[config.mk]
export PLATFORM = ihp-sg13g2
export DESIGN_NAME = seq_shifter
export DESIGN_NICKNAME = d
export VERILOG_FILES = /design/src/rtl/seq_shifter.sv
export SDC_FILE = /design/constraint.sdc
export NUM_CORES = 1
export LEC_CHECK = 0
export BUFFER_PORTS_ARGS = -buffer_cell sg13g2_buf_2
export CELL_PAD_IN_SITES_DETAIL_PLACEMENT = 0
export CELL_PAD_IN_SITES_GLOBAL_PLACEMENT = 2
export CORE_MARGIN = 18
export CORE_UTILIZATION = 32
export CTS_CLUSTER_DIAMETER = 200
export DETAILED_ROUTE_END_ITERATION = 10
export PLACE_DENSITY_LB_ADDON = 0.1
export SLEW_MARGIN = 20
export SYNTH_ARGS = -nofsm -noshare
export SYNTH_HDL_FRONTEND = slang
export SYNTH_SLANG_ARGS = --single-unit
[constraint.sdc]
create_clock -name clk -period 1.2 [get_ports clk]
set_input_delay 0.3 -clock clk [delete_from_list [all_inputs] [get_ports clk]]
set_output_delay 0.3 -clock clk [all_outputs]
set_load 0.02 [all_outputs]
[src/rtl/seq_shifter.sv]
// Multi-cycle shift engine: applies a 2-bit shift op `amount` times, one bit per clock,
// behind a start/busy/done handshake.
module seq_shifter #(
  parameter int WIDTH = 16,
  parameter int AMT_W = 4
) (
  input  logic             clk,
  input  logic             reset,
  input  logic             start,
  input  logic [WIDTH-1:0] in,
  input  logic [1:0]       shift,
  input  logic [AMT_W-1:0] amount,
  output logic [WIDTH-1:0] sout,
  output logic             busy,
  output logic             done
);

  // Handshake: start is accepted on a rising edge whenever busy=0 (IDLE or DONE);
  // the operands are latched at that edge. busy stays high while stepping and
  // start is ignored. done is a one-cycle pulse that qualifies sout, which then
  // holds until the next accepted start.
  typedef enum logic [1:0] {
    S_IDLE  = 2'd0,
    S_SHIFT = 2'd1,
    S_DONE  = 2'd2
  } state_t;

  state_t           state;
  logic [1:0]       op;
  logic [AMT_W-1:0] cnt;

  function automatic logic [WIDTH-1:0] step(input logic [WIDTH-1:0] v, input logic [1:0] code);
    logic [WIDTH-1:0] r;
    case (code)
      2'b01:   r = {v[WIDTH-2:0], 1'b0};
      2'b10:   r = {1'b0, v[WIDTH-1:1]};
      2'b11:   r = {v[WIDTH-1], v[WIDTH-1:1]};
      default: r = v;
    endcase
    return r;
  endfunction

  always_ff @(posedge clk) begin
    if (reset) begin
      state <= S_IDLE;
      sout  <= '0;
      op    <= 2'b00;
      cnt   <= '0;
      busy  <= 1'b0;
      done  <= 1'b0;
    end else begin
      case (state)
        S_IDLE, S_DONE: begin
          if (start) begin
            sout <= in;
            op   <= shift;
            cnt  <= amount;
            if (amount != '0) begin
              state <= S_SHIFT;
              busy  <= 1'b1;
              done  <= 1'b0;
            end else begin
              // Zero distance still costs one cycle so latency is amount+1 everywhere.
              state <= S_DONE;
              busy  <= 1'b0;
              done  <= 1'b1;
            end
          end else begin
            state <= S_IDLE;
            busy  <= 1'b0;
            done  <= 1'b0;
          end
        end
        S_SHIFT: begin
          sout <= step(sout, op);
          cnt  <= cnt - 1'b1;
          if (cnt == AMT_W'(1)) begin
            state <= S_DONE;
            busy  <= 1'b0;
            done  <= 1'b1;
          end
        end
        default: begin
          state <= S_IDLE;
          busy  <= 1'b0;
          done  <= 1'b0;
        end
      endcase
    end
  end

endmodule

[ihp-sg13g2_excerpts/config.mk]
# From ihp-sg13g2/config.mk (excerpt)
# A value set with ?= is a default, which the design's own settings replace.
export DONT_USE_CELLS += \
sg13g2_lgcp_1 \
sg13g2_sighold \
sg13g2_slgcp_1 \
sg13g2_dfrbp_2
export CORE_MARGIN ?= 17.5
export PLACE_DENSITY ?= 0.65
export MIN_ROUTING_LAYER    ?= Metal2
export MAX_ROUTING_LAYER    ?= Metal5
[ihp-sg13g2_excerpts/tech.lef]
# From ihp-sg13g2/lef/sg13g2_tech.lef (excerpt)
LAYER Metal2
  TYPE ROUTING ;
  DIRECTION VERTICAL ;
  PITCH 0.48 ;
  WIDTH 0.20 ;
END Metal2
LAYER Metal3
  TYPE ROUTING ;
  DIRECTION HORIZONTAL ;
  PITCH 0.42 ;
  WIDTH 0.20 ;
END Metal3
LAYER Metal4
  TYPE ROUTING ;
  DIRECTION VERTICAL ;
  PITCH 0.48 ;
  WIDTH 0.20 ;
END Metal4
LAYER Metal5
  TYPE ROUTING ;
  DIRECTION HORIZONTAL ;
  PITCH 0.42 ;
  WIDTH 0.20 ;
END Metal5
# From ihp-sg13g2/lef/sg13g2_stdcell.lef (excerpt)
SITE CoreSite
  CLASS CORE ;
  SIZE 0.48 BY 3.78 ;
END CoreSite
[ihp-sg13g2_excerpts/setRC.tcl]
# From ihp-sg13g2/setRC.tcl (excerpt)
# Resistance in kohm and capacitance in pF, per um of wire. Final timing uses extracted values instead.
set_layer_rc -layer Metal2 -resistance 2.53519E-03 -capacitance 1.69121E-04
set_layer_rc -layer Metal3 -resistance 1.54329E-03 -capacitance 1.82832E-04
set_layer_rc -layer Metal4 -resistance 6.31424E-04 -capacitance 1.66454E-04
set_layer_rc -layer Metal5 -resistance 6.84051E-04 -capacitance 8.57431E-05
set_wire_rc -signal -resistance 2.07259E-03 -capacitance 1.73072E-04
set_wire_rc -clock -resistance 2.48603E-03 -capacitance 1.44812E-04
[ihp-sg13g2_excerpts/cells.lib]
/* Excerpt of the cell library that the flow read, with its values unchanged. It holds, for a
   selection of cell families, the type with the most total area after synthesis. Some cells of the
   worst setup path after synthesis are included. Some of that path's arcs have their delay table,
   with only the index points near the path's slews and loads. Other cells, attributes and tables
   are omitted. */
/* ihp-sg13g2/lib/sg13g2_stdcell_typ_1p20V_25C.lib */
library (sg13g2_stdcell_typ_1p20V_25C) {
  delay_model : table_lookup;
  capacitive_load_unit (1,pf);
  leakage_power_unit : "1pW";
  time_unit : "1ns";
  voltage_unit : "1V";
  nom_temperature : 25;
  nom_voltage : 1.2;
  operating_conditions (sg13g2_stdcell_typ_1p20V_25C) {
    process : 1;
    temperature : 25;
    voltage : 1.2;
  }
  lu_table_template (TIMING_DELAY_7x7ds1) {
    variable_1 : input_net_transition;
    variable_2 : total_output_net_capacitance;
  }
  cell (sg13g2_a21oi_1) {
    area : 9.072;
    cell_leakage_power : 114.477;
    pin (Y) {
      direction : "output";
      function : "!((A1*A2)+B1)";
      timing () {
        related_pin : "A1";
        timing_sense : negative_unate;
        timing_type : combinational;
        cell_fall (TIMING_DELAY_7x7ds1) {
          index_1 ("0.0186, 0.0966, 0.174");
          index_2 ("0.001, 0.0234");
          values ( \
            "0.0394872, 0.134277", \
            "0.0686326, 0.176287", \
            "0.0868663, 0.213236" \
          );
        }
      }
    }
    pin (A1) {
      direction : "input";
      capacitance : 0.00301392;
    }
    pin (A2) {
      direction : "input";
      capacitance : 0.00304949;
    }
    pin (B1) {
      direction : "input";
      capacitance : 0.00287829;
    }
  }
  cell (sg13g2_buf_1) {
    area : 7.2576;
    cell_leakage_power : 110.317;
    pin (X) {
      direction : "output";
      function : "A";
    }
    pin (A) {
      direction : "input";
      capacitance : 0.00226339;
    }
  }
  cell (sg13g2_buf_2) {
    area : 9.072;
    pin (X) {
      direction : "output";
      function : "A";
      timing () {
        related_pin : "A";
        timing_sense : positive_unate;
        timing_type : combinational;
        cell_fall (TIMING_DELAY_7x7ds1) {
          index_1 ("0.0186, 0.0966");
          index_2 ("0.001, 0.0468");
          values ( \
            "0.0610477, 0.122568", \
            "0.0973287, 0.160149" \
          );
        }
      }
    }
    pin (A) {
      direction : "input";
      capacitance : 0.00261926;
    }
  }
  cell (sg13g2_buf_4) {
    area : 14.5152;
    pin (X) {
      direction : "output";
      function : "A";
      timing () {
        related_pin : "A";
        timing_sense : positive_unate;
        timing_type : combinational;
        cell_rise (TIMING_DELAY_7x7ds1) {
          index_1 ("0.0186, 0.0966");
          index_2 ("0.001, 0.0936");
          values ( \
            "0.0708627, 0.146472", \
            "0.112562, 0.189354" \
          );
        }
      }
    }
    pin (A) {
      direction : "input";
      capacitance : 0.00370215;
    }
  }
  cell (sg13g2_dfrbpq_1) {
    area : 48.9888;
    cell_leakage_power : 510.516;
    pin (Q) {
      direction : "output";
      function : "IQ";
      timing () {
        related_pin : "CLK";
        timing_sense : non_unate;
        timing_type : rising_edge;
        cell_rise (TIMING_DELAY_7x7ds1) {
          index_1 ("0.0186, 0.0966, 0.174");
          index_2 ("0.0234, 0.039");
          values ( \
            "0.221556, 0.264872", \
            "0.259702, 0.303134", \
            "0.28525, 0.328671" \
          );
        }
      }
    }
    pin (CLK) {
      direction : "input";
      capacitance : 0.00276968;
    }
    pin (D) {
      direction : "input";
      capacitance : 0.00141962;
    }
    pin (RESET_B) {
      direction : "input";
      capacitance : 0.00508666;
    }
    ff (IQ,IQN) {
      clear : "RESET_B'";
      clocked_on : "CLK";
      next_state : "D";
    }
  }
  cell (sg13g2_nand2_1) {
    area : 7.2576;
    cell_leakage_power : 81.2456;
    pin (Y) {
      direction : "output";
      function : "!(A*B)";
    }
    pin (A) {
      direction : "input";
      capacitance : 0.00288593;
    }
    pin (B) {
      direction : "input";
      capacitance : 0.00297812;
    }
  }
  cell (sg13g2_nor2b_1) {
    area : 9.072;
    pin (Y) {
      direction : "output";
      function : "!(A+!B_N)";
      timing () {
        related_pin : "B_N";
        timing_sense : positive_unate;
        timing_type : combinational;
        cell_rise (TIMING_DELAY_7x7ds1) {
          index_1 ("0.0966, 0.174");
          index_2 ("0.001, 0.0234");
          values ( \
            "0.105429, 0.236985", \
            "0.126989, 0.258726" \
          );
        }
      }
    }
    pin (A) {
      direction : "input";
      capacitance : 0.00292348;
    }
    pin (B_N) {
      direction : "input";
      capacitance : 0.00226593;
    }
  }
  cell (sg13g2_o21ai_1) {
    area : 9.072;
    cell_leakage_power : 126.64;
    pin (Y) {
      direction : "output";
      function : "!((A1+A2)*B1)";
      timing () {
        related_pin : "A1";
        timing_sense : negative_unate;
        timing_type : combinational;
        cell_rise (TIMING_DELAY_7x7ds1) {
          index_1 ("0.0186, 0.0966");
          index_2 ("0.001, 0.0234");
          values ( \
            "0.0668415, 0.223627", \
            "0.0953483, 0.256032" \
          );
        }
      }
    }
    pin (A1) {
      direction : "input";
      capacitance : 0.00337155;
    }
    pin (A2) {
      direction : "input";
      capacitance : 0.0033406;
    }
    pin (B1) {
      direction : "input";
      capacitance : 0.00320963;
    }
  }
  cell (sg13g2_or2_1) {
    area : 9.072;
    pin (X) {
      direction : "output";
      function : "(A+B)";
      timing () {
        related_pin : "B";
        timing_sense : positive_unate;
        timing_type : combinational;
        cell_fall (TIMING_DELAY_7x7ds1) {
          index_1 ("0.0186, 0.0966");
          index_2 ("0.001, 0.0234");
          values ( \
            "0.0860163, 0.150795", \
            "0.117977, 0.183621" \
          );
        }
      }
    }
    pin (A) {
      direction : "input";
      capacitance : 0.00246875;
    }
    pin (B) {
      direction : "input";
      capacitance : 0.00229712;
    }
  }
}
Word level (Yosys, flattened, before mapping)
Index checks and enable logic that the tools add are counted.
Widths: inputs -> output; s select.
{"block": "word_totals", "in_bits": 25, "reg_bits": 26}
{"block": "classes", "n_mux": 17, "add_sub_neg": 1, "n_reduce_logical": 8, "n_eq_ne": 11}
{"op": "$pmux 16 s3", "n": 1}
{"op": "$pmux 16 s2", "n": 1}
{"op": "$mux 16", "n": 1}
{"op": "$pmux 4 s2", "n": 1}
{"op": "$eq 2x2->1 const B", "n": 3}
{"op": "$mux 1", "n": 6}
{"op": "$mux 2", "n": 3}
{"op": "$ne 2x2->1 const B", "n": 3}
{"op": "$eq 2x1->1 const B", "n": 2}
{"op": "$eq 4x1->1 const B", "n": 1}
{"op": "$mux 4", "n": 1}
{"op": "$ne 4x1->1 const B", "n": 1}
{"op": "$pmux 1 s2", "n": 2}
{"op": "$pmux 2 s2", "n": 1}
{"op": "$reduce_and 2->1", "n": 2}
{"op": "$reduce_and 4->1", "n": 1}
{"op": "$reduce_bool 4->1", "n": 1}
{"op": "$sub 4x1->4 const B", "n": 1}
{"op": "$ne 3x1->1 const B", "n": 1}
{"op": "$reduce_and 3->1", "n": 1}
{"op": "$logic_not 2->1", "n": 1}
{"op": "$reduce_bool 2->1", "n": 1}
{"op": "$reduce_or 2->1", "n": 1}

Logic depth before layout (Yosys ltp)
{"block": "logic_depth", "depth_word": 4, "mapped_depth": 7, "depth_no_buf": 4}

Worst setup path after synthesis
No wires, ideal clock.
{"block": "synth_path", "path_type": "reg2reg", "start": "reg busy (netlist name)", "end": "reg sout[13]", "arrival_time_ns": 0.960, "n_path_buf": 3, "setup_ns": 0.127, "setup_slack_ns": 0.112, "path_stages_with_launch": 8, "cell_sequence": "dfrbpq_1 nor2b_1 buf_4 a21oi_1 or2_1 buf_2 buf_2 o21ai_1"}
{"element": "end signal: assignment", "line": "55", "text": "sout <= in;"}
{"element": "end signal: assignment", "line": "75", "text": "sout <= step(sout, op);"}
{"element": "end: declaration", "line": "13", "text": "output logic [WIDTH-1:0] sout,"}

The excerpt's cells in the synthesized netlist
{"cell_type": "dfrbpq_1", "n": 24, "total_area_um2": 1175.7}
{"cell_type": "a21oi_1", "n": 39, "total_area_um2": 353.8}
{"cell_type": "nand2_1", "n": 38, "total_area_um2": 275.8}
{"cell_type": "o21ai_1", "n": 16, "total_area_um2": 145.2}
{"cell_type": "buf_1", "n": 9, "total_area_um2": 65.3}
{"cell_type": "buf_4", "n": 2, "total_area_um2": 29.0}
{"cell_type": "buf_2", "n": 3, "total_area_um2": 27.2}
{"cell_type": "nor2b_1", "n": 3, "total_area_um2": 27.2}
{"cell_type": "or2_1", "n": 2, "total_area_um2": 18.1}
{"cell_type": "types not in the excerpt (12)", "n": 41, "total_area_um2": 386.4}
{"cell_type": "all cells", "n": 177, "total_area_um2": 2503.8}

Slew, load and delay along the worst setup path after synthesis
No wires, ideal clock.
{"block": "synth_path_start", "path_type": "reg2reg", "launch_clk_at_ns": 0.0000}
{"cell_type": "dfrbpq_1", "pins": "CLK to Q", "edge_in_out": "rise to rise", "input_transition_ns": 0.0000, "fanout": 5, "load_cap_pF": 0.0314, "cell_delay_ns": 0.2345, "t_out_ns": 0.2345}
{"cell_type": "nor2b_1", "pins": "B_N to Y", "edge_in_out": "rise to rise", "input_transition_ns": 0.1350, "fanout": 1, "load_cap_pF": 0.0039, "cell_delay_ns": 0.1329, "t_out_ns": 0.3675}
{"cell_type": "buf_4", "pins": "A to X", "edge_in_out": "rise to rise", "input_transition_ns": 0.0629, "fanout": 10, "load_cap_pF": 0.0300, "cell_delay_ns": 0.1185, "t_out_ns": 0.4859}
{"cell_type": "a21oi_1", "pins": "A1 to Y", "edge_in_out": "rise to fall", "input_transition_ns": 0.0482, "fanout": 3, "load_cap_pF": 0.0077, "cell_delay_ns": 0.0802, "t_out_ns": 0.5662}
{"cell_type": "or2_1", "pins": "B to X", "edge_in_out": "fall to fall", "input_transition_ns": 0.0683, "fanout": 1, "load_cap_pF": 0.0026, "cell_delay_ns": 0.1110, "t_out_ns": 0.6771}
{"cell_type": "buf_2", "pins": "A to X", "edge_in_out": "fall to fall", "input_transition_ns": 0.0277, "fanout": 5, "load_cap_pF": 0.0157, "cell_delay_ns": 0.0851, "t_out_ns": 0.7622}
{"cell_type": "buf_2", "pins": "A to X", "edge_in_out": "fall to fall", "input_transition_ns": 0.0372, "fanout": 10, "load_cap_pF": 0.0328, "cell_delay_ns": 0.1126, "t_out_ns": 0.8748}
{"cell_type": "o21ai_1", "pins": "A1 to Y", "edge_in_out": "fall to rise", "input_transition_ns": 0.0620, "fanout": 1, "load_cap_pF": 0.0014, "cell_delay_ns": 0.0856, "t_out_ns": 0.9604}
{"block": "synth_capture", "arrival_time_ns": 0.9604, "required_time_ns": 1.0725, "setup_slack_ns": 0.1121}

==> impl_metrics.toml <==
[routing]
detail-route-antenna-nets = 0
first_pass_iters = 4
drtIter0Drc = 24
num_vias = 1310
wirelength_um = 5410
drc = 0
wire_per_inst_um = 21.4
via_per_inst = 5.18

[synthesis]
syn_avg_cell_area_um2 = 14.1
yosysSeqAreaShare_pct = 47.0
ys_ff_latch = 24
netlist_area_um2 = 2500
yosysWarnings = 1
yosysTopAreaCell = "dfrbpq_1"
synth_commonest_cells = "39 x a21oi_1, 38 x nand2_1, 24 x dfrbpq_1, 16 x nand2b_1, 16 x o21ai_1"
synth.most_common_cell = "a21oi_1"
synth_top_area_share_pct = 47.0
yosys-top-cells-area = "dfrbpq_1 47%, a21oi_1 14%, nand2_1 11%"
yosys.cell_types.count = 21
ys.flop_type = "dfrbpq_1"
netlist_instances = 177

[floorplanning]
dieArea_um2 = 15500
core_area_um2 = 7640
fp.dieH_um = 124
ios = 43
die_w_um = 124
nWellTaps = 0
fp-row-count = 23
start_util_pct = 32.8

[global_routing]
grt_max_degree = 9
grtUsageTotal_pct = 5.05
grt_pass1_vias = 1363
antenna_found_initial = 0
grt_pass1_wl_um = 8680
grt_overflow = 0

[sta]
fin_setup_tns_ps = 0
max-slew-margin-rel_pct = 89.1
worst_pin_slew_ps = 272
slew_viol_final = 0
finalHoldViolations = 0
timing.hold.ws_ps = 250
rsz0062_at_grt = "no"
setup_violations = 0
fin_ws_ps = 162
clock.fmax_ghz = 0.964
skew_ps = 3.91
drv_fanout = 0
fin_crit_ps = 1040
post-route-period-util_pct = 86.5

[critical_path]
crit_chain = "nor2b_1 > buf_1 > a21oi_1 > a21o_1 > a21oi_1"
worstPathArrival_ps = 1110
end_kind = "register"
crit_top_cell = "a21oi_1"
startpoint_type = "register"
cp_max_fo = 8
ff2ff_setup_slack_ps = 160
slowest_delay_ps = 230
critical-path-slowest-cell = "dfrbpq_1"
path_class = "reg2reg"
required_ps = 1270

[clocking]
clkSlewWorstSetupHoldPaths_ps = 50
ctsHoldBuffers = 0
cts.path.max_buffers = 2
ctsRootBufferMaster = "buf_4"
clk_latency_ps = 190
h-tree-depth = 2
numCtsBuffers = 5
postCtsSetupBuffers = 0
ctsResizeCount = 0
cts.sinks = 24
cts_tree = "built"

[power]
ir_worst_vdd_mv = 5.81
p_total_mw = 1.83
power_leakage_nw = 290
p_per_area_nw_per_um2 = 581

[finish]
nFillCells = 494
stdcell_area_um2 = 3150
diodes = 0
synthToLayoutAreaGrowth_pct = 25.8
regArea_um2 = 1180
nets = 280
multi_input_area_um2 = 1180
layout-drive-gt1-share_pct = 19.0

[placement]
place_ws_ps = 121
gp_congestion = 0.476
placed_cell_area_um2 = 3080
port_buffers = 42
dpl.hpwl_um = 4380

[job]
maxCapViolations = 0

[min_path]
hold_class = "in2reg"

[outcome]
status = "completed"
==> worst max-delay path: cells and delay by family, from the launching register on <==
family	cells	cell delay (ps)
AO/OA/AOI/OAI	3	320
flip-flops	1	230
AND/OR/NAND/NOR	1	160
buffers and inverters	1	210
==> final timing paths <==
| kind | from | endpoint | cells past startpoint |
|---|---|---|---|
| hold reg to reg | sout[6] | sout[6] | 2 |
| hold / removal | reset | busy | 2 |
| setup / recovery | busy | sout[15] | 5 |
| setup reg to reg | busy | sout[15] | 5 |
==> per-layer routing <==
layer   routed length (um)  up-vias  GRT usage (%)
Metal3                2260        8           7.89
Metal1                   -      750              -
Metal5                   0        -              0
Metal2                3090      552           13.0
Metal4                  63        0              0
==> cells in the final DEF (no fill, tap or decap) <==
master	synthesis	routed
buf_4	2	5
nor2b_1	3	3
buf_2	3	43
nand3_1	2	2
nand2_1	38	38
xor2_1	1	1
dfrbpq_1	24	24
a221oi_1	1	1
inv_1	3	3
a22oi_1	2	2
tiehi	1	24
a21o_1	2	2
buf_1	9	19
nor4_1	4	4
nand3b_1	2	2
nor2_1	5	5
or2_1	2	2
nor3_1	2	2
o21ai_1	16	16
a21oi_1	39	39
nand2b_1	16	16
==> metrics by stage <==
step / std cells / utilization, %
2_1_floorplan: 200 / -
3_3_place_gp: 248 / 40.3
3_5_place_dp: 248 / 40.3
4_1_cts: 253 / 41.2
5_1_grt: 253 / 41.2
6_report: 253 / 41.2
==> flip-flops by register name (all words and copies together), names as in the netlist <==
register / count
done: 1
cnt: 4
op: 2
sout: 16
busy: 1
==> layout make-up <==
cell class | instances | area share [%]
clock buffer | 5 | 2.30
timing repair buffer | 62 | 16.8
multi-input combinational | 135 | 37.6
sequential | 24 | 37.3
tie | 24 | 5.53
inverter | 3 | 0.518
==> report_power, final <==
part	total [mW]	internal (mW)	switching (mW)
Sequential	1.21	1.17	0.0404
Clock	0.326	0.154	0.172
Combinational	0.296	0.125	0.171
==> cells by family after synthesis <==
| family | synth area share [%] |
|---|---|
| flops | 47.0 |
| other cells | 0.290 |
| buf+inv | 5.51 |
| compound gates | 22.4 |
| simple gates | 24.3 |
| xor+xnor | 0.580 |
Note: power is estimated with default switching activity, not from simulation.
